<file path="src/rtl/pwm_capture.sv">
// Measures high/low durations of an asynchronous PWM input in clk cycles and strobes each complete period.
// Optional glitch filter on the synchronized input is enabled with PWM_CAP_FILTER_EN.
module pwm_capture #(
   parameter int WIDTH       = 16,
   parameter int SYNC_STAGES = 2,
   parameter int FILTER_LEN  = 4
) (
   input  logic             clk,
   input  logic             rst,
   input  logic             pwm_in,
   output logic [WIDTH-1:0] high_time,
   output logic [WIDTH-1:0] low_time,
   output logic [WIDTH:0]   period,
   output logic             valid,
   output logic             timeout
);

   // state     | meaning
   // ARM       | wait for a settled low line before trusting edges
   // WAIT_RISE | line low, waiting for the first rising edge
   // HIGH      | counting high cycles
   // LOW       | counting low cycles; next rise publishes the period
   typedef enum logic [1:0] {ARM, WAIT_RISE, HIGH, LOW} state_t;

   localparam logic [WIDTH-1:0] CNT_MAX = {WIDTH{1'b1}};

`ifdef PWM_CAP_FILTER_EN
   localparam int PIPE_DEPTH = SYNC_STAGES + FILTER_LEN;
`else
   localparam int PIPE_DEPTH = SYNC_STAGES;
`endif
   localparam int WW = $clog2(PIPE_DEPTH + 1);

   state_t               state, state_nxt;
   logic [SYNC_STAGES-1:0] sync;
   logic                 s_sync, s, s_d, rise, fall;
   logic [WW-1:0]        warm_cnt;
   logic                 warm;
   logic [WIDTH-1:0]     cnt, high_tmp;
   logic                 cnt_ld, cnt_inc, cap_high, publish, sat;

   always_ff @(posedge clk) begin
      if (rst) sync <= '0;
      else     sync <= {sync[SYNC_STAGES-2:0], pwm_in};
   end
   assign s_sync = sync[SYNC_STAGES-1];

`ifdef PWM_CAP_FILTER_EN
   localparam int FW = $clog2(FILTER_LEN + 1);
   logic [FW-1:0] flt_cnt;
   logic          flt;

   always_ff @(posedge clk) begin
      if (rst) begin
         flt_cnt <= '0;
         flt     <= 1'b0;
      end else if (s_sync == flt) begin
         flt_cnt <= '0;
      end else if (flt_cnt == FW'(FILTER_LEN - 1)) begin
         flt     <= s_sync;
         flt_cnt <= '0;
      end else begin
         flt_cnt <= flt_cnt + 1'b1;
      end
   end
   assign s = flt;
`else
   assign s = s_sync;
`endif

   // Reset zeroes the input pipeline, so s reads low until it refills; ARM must not
   // mistake that for a real low on a line that is actually high.
   always_ff @(posedge clk) begin
      if (rst)        warm_cnt <= '0;
      else if (!warm) warm_cnt <= warm_cnt + 1'b1;
   end
   assign warm = (warm_cnt == WW'(PIPE_DEPTH));

   always_ff @(posedge clk) begin
      if (rst) s_d <= 1'b0;
      else     s_d <= s;
   end
   assign rise = s & ~s_d;
   assign fall = ~s & s_d;

   always_ff @(posedge clk) begin
      if (rst) state <= ARM;
      else     state <= state_nxt;
   end

   always_comb begin
      state_nxt = state;
      cnt_ld    = 1'b0;
      cnt_inc   = 1'b0;
      cap_high  = 1'b0;
      publish   = 1'b0;
      sat       = 1'b0;
      case (state)
         ARM:       if (warm && !s) state_nxt = WAIT_RISE;
         WAIT_RISE: if (rise) begin
                       cnt_ld    = 1'b1;
                       state_nxt = HIGH;
                    end
         HIGH:      if (fall) begin
                       cap_high  = 1'b1;
                       cnt_ld    = 1'b1;
                       state_nxt = LOW;
                    end else if (s) begin
                       if (cnt == CNT_MAX) begin
                          sat       = 1'b1;
                          state_nxt = ARM;
                       end else begin
                          cnt_inc = 1'b1;
                       end
                    end
         LOW:       if (rise) begin
                       publish   = 1'b1;
                       cnt_ld    = 1'b1;
                       state_nxt = HIGH;
                    end else if (!s) begin
                       if (cnt == CNT_MAX) begin
                          sat       = 1'b1;
                          state_nxt = ARM;
                       end else begin
                          cnt_inc = 1'b1;
                       end
                    end
         default:   state_nxt = ARM;
      endcase
   end

   always_ff @(posedge clk) begin
      if (rst) begin
         cnt       <= '0;
         high_tmp  <= '0;
         high_time <= '0;
         low_time  <= '0;
         period    <= '0;
         valid     <= 1'b0;
         timeout   <= 1'b0;
      end else begin
         valid <= publish;
         if (cnt_ld)       cnt <= {{(WIDTH-1){1'b0}}, 1'b1};
         else if (cnt_inc) cnt <= cnt + 1'b1;
         else if (sat)     cnt <= '0;
         if (cap_high) high_tmp <= cnt;
         if (publish) begin
            high_time <= high_tmp;
            low_time  <= cnt;
            period    <= {1'b0, high_tmp} + {1'b0, cnt};
            timeout   <= 1'b0;
         end else if (sat) begin
            timeout <= 1'b1;
         end
      end
   end

endmodule

</file>
<file path="config.mk">
export PLATFORM = asap7
export DESIGN_NAME = pwm_capture
export DESIGN_NICKNAME = d
export VERILOG_FILES = /design/src/rtl/pwm_capture.sv
export SDC_FILE = /design/constraint.sdc
export NUM_CORES = 1
export LEC_CHECK = 0
export BUFFER_PORTS_ARGS = -buffer_cell BUFx2_ASAP7_75t_R
export CAP_MARGIN = 10
export CORE_MARGIN = 1
export CORE_UTILIZATION = 59
export CORNER = TC
export CTS_CLUSTER_DIAMETER = 20
export CTS_CLUSTER_SIZE = 10
export DETAILED_ROUTE_END_ITERATION = 8
export PLACE_DENSITY = 0.82
export SLEW_MARGIN = 0
export SYNTH_ARGS = -nofsm -noshare
export SYNTH_HDL_FRONTEND = slang
export SYNTH_SLANG_ARGS = --single-unit
</file>
<file path="constraint.sdc">
# times in ps, capacitances in fF
create_clock -name clk -period 471 [get_ports clk]
set_clock_uncertainty 20 [all_clocks]
set_input_delay 23.55 -clock clk [delete_from_list [all_inputs] [get_ports clk]]
set_output_delay 23.55 -clock clk [all_outputs]
set_load 0.5 [all_outputs]
</file>
# After elaboration in Yosys (flattened, before gate mapping)
# Index checks and enable logic that the tools add are counted.
# W data, S select, Z words.
# totals
reg_bits	90
out_inout_bits	51
word_cells	65
in_bits	3
# classes
n_reduce_logical	9
add_sub_neg	3
bitwise_logic	4
eq_ne	9
n_mux	28
# ops
op	count
$mux W16	2
$add A16 B16 Y17	1
$add A16 B1 Y16 const B	1
$eq A16 B16 Y1 const B	1
$mux W1	15
$mux W2	7
$pmux W2 S4	1
$eq A2 B2 Y1 const B	3
$ne A3 B3 Y1 const B	2
$pmux W1 S2	3
$reduce_or A2 Y1	3
$ne A2 B2 Y1 const B	2
$reduce_and A4 Y1	1
$reduce_bool A3 Y1	1
$add A2 B1 Y2 const B	1
$and A1 B1 Y1	2
$eq A2 B1 Y1 const B	1
$logic_not A2 Y1	1
$not A1 Y1	2
$reduce_bool A2 Y1	1
$logic_and A1 B1 Y1	1
$logic_not A1 Y1	1

# Depth between registers and ports, before layout
# Gate-level depths: netlist (run 1).
# depth
depth_word	8
mapped_depth	9
ltp_nobuf	8

# Worst setup path after synthesis (run 1)
# OpenSTA, ideal clock, no wires.
# synth_path
kind	register -> register
startpoint	reg cnt[0]
endpoint	reg period[10]
setup_slack_ps	130.8
synth_period_minus_slack_ps	340.2
path_stages_with_launch	10
setup_time_ps	20.1
t_arrival_ps	300.1
required_ps	430.9
n_path_buf	1
path_cell_list	DFFHQNx1 > BUFx6f > NOR2x1 > FAx1 > MAJx2 > MAJx2 > OA211x2 > OA21x2 > XNOR2x2 > OA211x2
# synth_via
elab_chain_len	1
# synth_rtl
element	line	text
from (decl)	39	logic [WIDTH-1:0] cnt, high_tmp;
from (signal assigned)	143	if (cnt_ld) cnt <= {{(WIDTH-1){1'b0}}, 1'b1};
from (signal assigned)	144	else if (cnt_inc) cnt <= cnt + 1'b1;
$add A16 B16 Y17	150	period <= {1'b0, high_tmp} + {1'b0, cnt};
to (signal assigned)	150	
to (decl)	13	output logic [WIDTH:0] period,
# No other way between the ends.
# A chain may end at the register's enable or synchronous reset.

# Worst setup path in the final report (run 1)
# Same ends and word-level chain as after synthesis.

==> metrics.csv, run 1 <==
metric;value;unit
fill_cells;569;
clk_pin_slew_worst_paths;32;ps
wl_per_cell;1.846;um
critical_path_required;513;ps
cts_tree;done;
ios;54;
start_util;0.6079;
drive_gt1_frac;0.4241;
cts-root-buf;BUFx4;
dr_wl_m4;102;um
netlist.area_leader.share;0.3815;
core_area;113.2;um^2
hold_viol;0;
hpwl;866.1;um
area_delta_synth_final;8.966;%
fin_crit_sh;0.8076;
syn_nets;541;
antenna_cells;0;
maxCapViolCount;0;
ir_worst_vdd;3645;uV
synth_seq_area_share;0.3815;
die_area;163.8;um^2
viasPerCell;7.018;
wl_m3;576;um
grt_pass1_wl;1955;um
max_stage_delay;93;ps
synth_area_per_cell;0.1281;um^2
vias;4569;
synth_cell_types;34;
synth_top_area_cell;DFFHQNx1;
ant_nets;0;
insertion_delay;67;ps
die_w;12.80;um
gr-total-overflow;0;
portBuffers;53;
cts_inserted_buffers;9;
cp.arrival;423;ps
ys_seq_elements;90;
crit_buf_inv;0;
outcome;finished, final reports clean;
r2r-end;period[10];
grt_pass1_vias;4169;
ff2ff_setup_slack;91;ps
final.setup.tns;0;ps
synth_area_leaders;DFFHQNx1 38%, OA211x2 11%, NAND2x1 10%;
worst_setup_path_end_kind;register;
critPathKind;reg -> reg;
power.leakage;0.07764;uW
cts_max_level;3;
cp.depth;8;
cts_buffer_depth;2;
grt_usage;0.09074;
rr_worst_depth;8;
cp_cell_sequence;NOR2x1, FAx1, MAJx2, MAJx2, OA211x2, OA21x2, XNOR2x2, OA211x2;
synth_area;68.79;um^2
gp_congestion;0.5618;
critical-path-top-delay-family;adder cells;
die_h;12.80;um
wl;1202;um
min_path_type;in -> reg;
crit_start;cnt[0];
rows;39;
path_max_fanout;9;
place_area;71.73;um^2
timing_worst_slew_pin_value;202.6;ps
final_area;74.96;um^2
r2r_start;cnt[0];
grt_max_degree;54;
crit_path_end;period[10];
syn_inst;537;
first_iter_violations;158;
dr.pass1.iters;4;
final_nets;572;
fmax;2629;MHz
hold_depth;5;
worst_path_max_delay_cell;DFFHQNx1;
ys_warn_count;1;
slew_headroom;0.3670;
drcViolationCount;0;
start_kind;register;
clock_sinks;90;
setup-violations-final;0;
rsz0062_at_grt;no;
p_per_area;5381;nW/um^2
m2_length;492;um
drv_slew;0;
cts_resized;0;
period_needed;380.4;ps
-- timing repair --
action,CTS,global route
hold endpoints to repair,7,0
endpoints found under the setup margin,0,0
hold buffers,7,0
setup buffers,0,0
-- layout make-up --
cell class / count / area, um^2 / area share
Clock buffer: 11 / 1.560 / 0.02081
Clock inverter: 5 / 1.152 / 0.01537
Inverter: 75 / 3.281 / 0.04377
Multi-Input combinational cell: 327 / 35.58 / 0.4746
Sequential cell: 90 / 26.24 / 0.3501
Tap cell: 78 / 2.274 / 0.03034
Timing Repair Buffer: 65 / 4.870 / 0.06497
-- per-layer routing --
metal	vias up	track usage	part of all wire
M7	-	0	0
M6	0	0	0
M5	0	0.02985	0.026
M4	36	0.02575	0.085
M3	231	0.1746	0.48
M2	2478	0.2147	0.41
M1	1824	-	-
-- layout by cell type, fill, tap and decap left out, types with 2 or more instances in the layout --
| cell type | n |
|---|---|
| NAND2x1 | 82 |
| OAI22x1 | 3 |
| OR3x1 | 17 |
| DFFHQNx1 | 90 |
| AO21x1 | 9 |
| BUFx4 | 9 |
| XOR2x2 | 15 |
| OA22x2 | 5 |
| AND3x1 | 13 |
| OR4x1 | 6 |
| XNOR2x2 | 19 |
| BUFx3 | 4 |
| CKINVDCx5p33 | 2 |
| AOI21x1 | 5 |
| INVx1 | 75 |
| OR2x2 | 19 |
| NOR3x1 | 2 |
| AO221x1 | 4 |
| OAI21x1 | 5 |
| OR5x1 | 2 |
| BUFx2 | 60 |
| NOR2x1 | 8 |
| OA211x2 | 65 |
| AND4x1 | 5 |
| OA21x2 | 11 |
| AND2x2 | 12 |
| MAJx2 | 13 |
-- report_power, final --
part | internal [uW] | total (uW) | switching [uW]
logic | 6.33 | 13.4 | 6.97
registers | 227 | 230 | 2.73
clock network | 72.2 | 160 | 87.7
-- flip-flops by register name (all words and copies together) (netlist names) --
signal / flops
cnt: 16
high_time: 16
high_tmp: 16
low_time: 16
period: 17
s_d: 1
state: 2
sync: 2
timeout: 1
valid: 1
warm_cnt: 2
-- kinds of logic (layout without fill, tap and decap cells) --
kind of cell / after synthesis / count (layout) / synth area share
AOI/OAI and AO/OA: 110 / 110 / 0.1878
buffers and inverters: 120 / 156 / 0.1013
and+or+nand+nor: 169 / 169 / 0.2223
DFF: 90 / 90 / 0.3815
adders and majority gates: 14 / 14 / 0.02777
xor gates and xnor gates: 34 / 34 / 0.07927
-- worst reg2reg max path, stage delays in order, from the launching register on --
cell,delay (ps)
DFFHQNx1,93
NOR2x1,33
FAx1,38
MAJx2,33
MAJx2,29
OA211x2,34
OA21x2,29
XNOR2x2,36
OA211x2,30
-- metrics by stage --
| stage | power (uW) | hold slack, ps | setup WS (ps) | std cells | util |
|---|---|---|---|---|---|
| floorplan | 251.7 | 9.596 | 130.8 | 537 | - |
| global placement | 251.9 | 26.64 | 107.5 | 628 | 0.6339 |
| detailed placement | 252.2 | 26.89 | 102.4 | 628 | 0.6339 |
| CTS | 404.3 | 1.465 | 95.12 | 651 | 0.6624 |
| global route | 412.7 | 1.744 | 83.60 | 651 | 0.6624 |
| finish | 403.3 | 4.520 | 90.62 | 651 | 0.6624 |
-- how the worst min path moves through the flow --
stage | from | endpoint | slack (ps)
6_report | pwm_in | sync[0] | 5
3_5_place_dp | pwm_in | sync[0] | 27
3_3_place_gp | pwm_in | sync[0] | 27
4_1_cts | pwm_in | sync[0] | 1
2_1_floorplan | pwm_in | sync[0] | 10
5_1_grt | pwm_in | sync[0] | 2
-- Yosys cell counts --
library cell / number
AND2x2: 12
BUFx2: 35
AND2x4: 1
FAx1: 1
OA21x2: 11
NOR2x1: 8
OR3x1: 17
AOI211x1: 1
BUFx3: 5
INVx1: 75
OR2x2: 19
NAND3x1: 1
OR4x1: 6
MAJx2: 13
OA211x2: 65
BUFx6f: 4
BUFx4f: 1
OAI22x1: 3
XOR2x2: 15
XNOR2x2: 19
OR5x1: 2
AO32x1: 1
AND4x1: 5
AO221x1: 4
OR3x2: 1
OA31x2: 1
OAI21x1: 5
AOI21x1: 5
OA22x2: 5
AO21x1: 9
DFFHQNx1: 90
NOR3x1: 2
AND3x1: 13
NAND2x1: 82
Power figures use the tool's default switching activity.
==> run 2: changes to the inputs <==
--- a/config.mk
+++ b/config.mk
@@ -8,12 +8,12 @@
 export BUFFER_PORTS_ARGS = -buffer_cell BUFx2_ASAP7_75t_R
 export CAP_MARGIN = 10
 export CORE_MARGIN = 1
-export CORE_UTILIZATION = 59
+export CORE_UTILIZATION = 54
 export CORNER = TC
 export CTS_CLUSTER_DIAMETER = 20
 export CTS_CLUSTER_SIZE = 10
 export DETAILED_ROUTE_END_ITERATION = 8
-export PLACE_DENSITY = 0.82
+export PLACE_DENSITY = 0.8
 export SLEW_MARGIN = 0
 export SYNTH_ARGS = -nofsm -noshare
 export SYNTH_HDL_FRONTEND = slang
==> constraint.sdc (replaced) <==
# times in ps, capacitances in fF
create_clock -name clk -period 300 [get_ports clk]
set_clock_uncertainty 20 [all_clocks]
set_input_delay 15 -clock clk [delete_from_list [all_inputs] [get_ports clk]]
set_output_delay 15 -clock clk [all_outputs]
set_load 0.5 [all_outputs]
==> run 2 against run 1 <==
  * Highest routed layer unchanged
  * Power grew 48%
  * Sequential power is 57% higher
  * Clock-buffer cell count is 2 higher
  * Flip-flop and latch count did not move
  * Critical path depth rose by 1
  * The flow now finishes with violations (negative setup slack)
  * Register-to-register slack got worse by 120 ps
  * Wire length up 8.6%
  * Via count grew 7.9%
  * First-iteration DRC count shrank 12%
==> metrics.csv, run 2 (synthesis gave the netlist of run 1 again) <==
metric;value;unit
gp_congestion;0.5768;
mostFrequentLayoutCell;DFFHQNx1;
largest_reg_flops;17;
wl;1305;um
maxCapViolCount;0;
worst_setup_path_end_kind;register;
die_area;176.5;um^2
ir_worst_vdd;4798;uV
min_path_type;in -> reg;
setup-violations-final;25;
start_util;0.5532;
wl_m3;629;um
cts_max_level;3;
core_area;124.3;um^2
critical_path_required;333;ps
drv_slew;0;
cts_buffer_depth;2;
wl_per_cell;1.759;um
clock_sinks;90;
critPathKind;reg -> reg;
dr_wl_m4;128;um
die_w;13.29;um
area_delta_synth_final;20.71;%
m2_length;507;um
slew_headroom;0.7288;
gr-total-overflow;0;
drive_gt1_frac;0.5076;
die_h;13.29;um
ant_nets;0;
grt_usage;0.09155;
violations;negative setup slack;
grt_pass1_vias;4636;
path_max_fanout;3;
insertion_delay;66;ps
final_nets;659;
power.leakage;0.09828;uW
p_clk_frac;0.351;
first_iter_violations;139;
combinationalPowerShare;0.047;
clk_pin_slew_worst_paths;27;ps
start_kind;register;
period_needed;330.1;ps
drcViolationCount;0;
fin_crit_sh;1.100;
dr.pass1.iters;4;
antenna_cells;0;
fmax;3030;MHz
grt_pass1_wl;2126;um
switchingPower;137.7;uW
portBuffers;53;
whs;2.066;ps
timing_worst_slew_pin_value;86.80;ps
rows;41;
rsz0062_at_grt;yes;
final_cell_mix;88 x DFFHQNx1, 82 x NAND2x1, 77 x BUFx3, 75 x INVx1, 65 x OA211x2;
hpwl;983.4;um
cp.arrival;364;ps
p_seq_frac;0.603;
cts-root-buf;BUFx4;
cts_tree;done;
final.setup.tns;-466.4;ps
viasPerCell;6.643;
grt_max_degree;40;
regMostFlops;period;
vias;4929;
p_int;459.3;uW
cts_inserted_buffers;9;
outcome;finished, violations left;
p_per_area;7191;nW/um^2
ios;54;
hold_viol;0;
swShare;0.2306;
worst_slack;-30.09;ps
-- run 2: changes by cell type in the layout (fill, tap and decap cells not counted), moves of 3 or more --
cell    before  now
NOR2x2       0    3
BUFx3        4   77
NOR2x1       8    5
BUFx6f       1   13
-- run 2: through the flow --
stage | total power, uW | worst slack (ps) | std cells | utilization | instance area (um^2)
6_report | 597.1 | -30.09 | 742 | 0.6678 | 83.03
5_1_grt | 610.7 | -37.25 | 742 | 0.6678 | 83.03
4_1_cts | 598.3 | -27.72 | 740 | 0.6650 | 82.68
3_5_place_dp | 400.9 | -35.05 | 710 | 0.6394 | 79.50
3_3_place_gp | 400.3 | -30.74 | 710 | 0.6394 | 79.50
2_1_floorplan | 395.2 | -30.96 | 537 | - | 68.92
-- run 2: power by group through the flow --
stage	sequential [uW]	clock, uW	combinational, uW
after floorplan	374	0	20.7
after global placement	375	0	25.0
after detailed placement	376	0	25.3
after CTS	360	211	27.8
after global routing	360	221	29.2
final	360	209	27.8
-- run 2: timing repair --
item,4_1_cts,5_1_grt
pin swaps,14,4
cloned,0,0
setup endpoints to repair,25,38
resized for setup,6,4
hold endpoints to repair,7,0
hold buffers,8,0
setup buffers,6,2
-- run 2: area by class of cell --
class | count | area, um^2
fillers | 631 | 41.31
multi-input cells | 327 | 35.90
flip-flops and latches | 90 | 26.27
repair buffers | 152 | 13.52
inverters | 75 | 3.281
well taps | 82 | 2.391
clock buffers | 13 | 1.429
clock inverters | 3 | 0.2479
-- run 2: worst paths after layout --
check	start	to	slack [ps]	cells after the start
min reg2reg	sync[0]	sync[1]	30	1
min	rst	s_d	2	5
max	high_tmp[0]	period[10]	-30	9
max reg2reg	high_tmp[0]	period[10]	-30	9
-- run 2: critical path, cell delays in order, from the launching register on --
cell      delay [ps]
DFFHQNx2          64
BUFx3             24
NOR2x2            10
FAx1              21
MAJx2             33
MAJx2             27
OA211x2           36
OA21x2            29
XNOR2x2           29
OA211x2           24
-- run 2: layer usage --
metal	vias up	track usage	part of all wire
M4	34	0.02596	0.098
M7	-	0	0
M1	1998	-	-
M2	2627	0.2107	0.39
M5	0	0.03200	0.030
M6	0	0	0
M3	270	0.1807	0.48
==> run 3: changes to the inputs <==
--- a/config.mk
+++ b/config.mk
@@ -5,6 +5,7 @@
 export SDC_FILE = /design/constraint.sdc
 export NUM_CORES = 1
 export LEC_CHECK = 0
+export ABC_AREA = 1
 export BUFFER_PORTS_ARGS = -buffer_cell BUFx2_ASAP7_75t_R
 export CAP_MARGIN = 10
 export CORE_MARGIN = 1
@@ -13,7 +14,7 @@
 export CTS_CLUSTER_DIAMETER = 20
 export CTS_CLUSTER_SIZE = 10
 export DETAILED_ROUTE_END_ITERATION = 8
-export PLACE_DENSITY = 0.8
+export PLACE_DENSITY = 0.79
 export SLEW_MARGIN = 0
 export SYNTH_ARGS = -nofsm -noshare
 export SYNTH_HDL_FRONTEND = slang
==> run 3 against run 2 <==
  * The run now ends clean
  * Sequential share of layout area rose by 1.3 points
  * Utilization decreased by 2.9 points
  * Flip-flop and latch count unchanged
  * Hold slack better by 5.3 ps
  * Non-clock buffer count shrank 59
  * Setup slack improved by 41 ps
  * Power grew 8.5%
  * Largest cell class unchanged
  * Largest power group unchanged
==> metrics.csv, run 3 <==
metric;value;unit
wl_per_cell;1.662;um
fin_cells;734;
synth_comb_area_leader;compound AO/OA/AOI/OAI gates;
synth_area_per_cell;0.1230;um^2
ys_seq_elements;90;
path_max_fanout;5;
rsz0062_at_grt;yes;
critical_path_required;334;ps
synthXorXnorAreaFrac;0.05100;
switchingPower;142.6;uW
cts-root-buf;BUFx4;
gr-total-overflow;0;
cp.arrival;323;ps
max_stage_delay;65;ps
synth-adder-area-share;0.002938;
cts_tree;done;
mostFrequentLayoutCell;INVx1;
vias;4789;
drv_slew;0;
final_area;79.83;um^2
p_seq_frac;0.553;
rows;41;
synth_cell_types;35;
wl;1220;um
fill_cells;634;
final.setup.tns;0;ps
p_clk_frac;0.411;
synth_commonest_cells;114 x INVx1, 90 x DFFHQNx1, 56 x NOR2x1;
synth_area_leaders;DFFHQNx1 38%, INVx1 7.2%, NOR2x1 7.1%;
die_w;13.34;um
cts_buffer_depth;2;
period_needed;289.2;ps
portBuffers;53;
outcome;finished, final reports clean;
final_nets;652;
start_kind;register;
grt_usage;0.08729;
critPathKind;reg -> reg;
hpwl;965.6;um
p_per_area;8118;nW/um^2
area_delta_synth_final;14.90;%
grt_pass1_vias;4539;
timing_worst_slew_pin_value;64.69;ps
swShare;0.2201;
ant_nets;0;
netlist.area_leader.share;0.3778;
synth_area;69.47;um^2
ios;54;
slew_headroom;0.7979;
viasPerCell;6.525;
gp_congestion;0.5452;
fin_crit_sh;0.9639;
worst_path_max_delay_cell;DFFHQNx1;
core_area;124.9;um^2
ys.flop_type;DFFHQNx1;
synth_top_area_cell;DFFHQNx1;
synth-compound-area-share;0.2657;
final_cell_mix;114 x INVx1, 89 x DFFHQNx1, 61 x BUFx2, 56 x NOR2x1, 53 x NAND2x1;
drcViolationCount;0;
start_util;0.5561;
async_flop_share;0;
combinationalPowerShare;0.036;
insertion_delay;66;ps
cts_inserted_buffers;9;
regMostFlops;period;
whs;7.342;ps
die_h;13.34;um
p_int;505.3;uW
maxCapViolCount;0;
first_iter_violations;79;
grt_pass1_wl;2033;um
yosysMostFrequentCell;INVx1;
ir_worst_vdd;6124;uV
cp_cell_sequence;NOR2x2, FAx1, INVx1, NAND2x1, AOI21x1, AOI21x1, OAI21x1, AND2x2, OAI21x1;
synth-simple-area-share;0.2010;
clk_pin_slew_worst_paths;27;ps
synth_seq_area_share;0.3778;
die_area;178.0;um^2
setup-violations-final;0;
placedCellCount;708;
largest_reg_flops;17;
place_ws;1.832;ps
drive_gt1_frac;0.3037;
worst_setup_path_end_kind;register;
power.leakage;0.07986;uW
fmax;3458;MHz
min_path_type;in -> reg;
clock_sinks;90;
place_area;76.68;um^2
grt_max_degree;25;
cts_max_level;3;
dr.pass1.iters;2;
antenna_cells;0;
hold_viol;0;
worst_slack;10.84;ps
syn_inst;565;
ys_warn_count;1;
syn_nets;569;
[run 3: cell types whose count changed in the layout (fill, tap and decap cells not counted), moves of 13 or more]
cell	previous run	this run
OA211x2	65	0
NOR2x1	5	56
BUFx3	77	29
INVx1	75	114
AO22x1	0	34
NAND2x1	82	53
OA21x2	11	39
OAI21x1	5	32
AOI21x1	5	30
OR2x2	18	1
XNOR2x2	19	3
MAJx2	13	0
[run 3: worst paths after layout]
check               start         end  slack [ps]  cells after the start
setup / recovery   cnt[0]  period[14]          11                      9
hold / removal        rst      cnt[0]           7                      5
setup reg to reg   cnt[0]  period[14]          11                      9
hold reg to reg   sync[0]     sync[1]          29                      1
[run 3: routing by layer]
layer  vias to the layer above  global-route usage  wire (um)
M4                          40             0.02484         97
M5                           0             0.02922         33
M7                           -                   0          0
M6                           0                   0          0
M2                        2593              0.2046        514
M3                         203              0.1692        574
M1                        1953                   -          -
[run 3: kinds of logic after synthesis]
logic type                 count (synthesis)
adders and majority gates                  1
AOI/OAI and AO/OA                        160
and+or+nand+nor                          152
DFF                                       90
xor gates and xnor gates                  22
buffers and inverters                    140
[run 3: power by group through the flow]
stage	clock (uW)	sequential (uW)	combinational, uW
after floorplan	0	374	17.8
after global placement	0	374	20.9
after detailed placement	0	374	21.2
after CTS	269	358	22.9
after global routing	278	358	24.3
final	267	358	23.1
[run 3: cell type report]
class,count,area (um^2),area share
Multi-Input combinational cell,335,36.17,0.4532
Sequential cell,90,26.26,0.3290
Timing Repair Buffer,93,7.421,0.09297
Inverter,119,5.293,0.06630
Tap cell,82,2.391,0.02995
Clock buffer,12,1.997,0.02502
Clock inverter,3,0.2916,0.003653
[run 3: through the flow]
| step | total power [uW] | util |
|---|---|---|
| floorplan | 391.8 | - |
| global placement | 394.8 | 0.6137 |
| detailed placement | 395.3 | 0.6137 |
| CTS | 650.6 | 0.6367 |
| global route | 660.6 | 0.6389 |
| finish | 648.0 | 0.6389 |
[run 3: what timing repair did]
item,CTS,global route
endpoints found under the hold margin,19,0
hold buffers,8,0
gates resized for setup,0,1
setup endpoints to repair,0,3
setup buffers,0,3
[run 3: worst max-delay path: cells and delay by family, from the launching register on]
family	cells	cell delay, ps
compound gates	4	84
flops	1	65
simple gates	3	65
fa+ha+maj	1	23
buf+inv	1	18
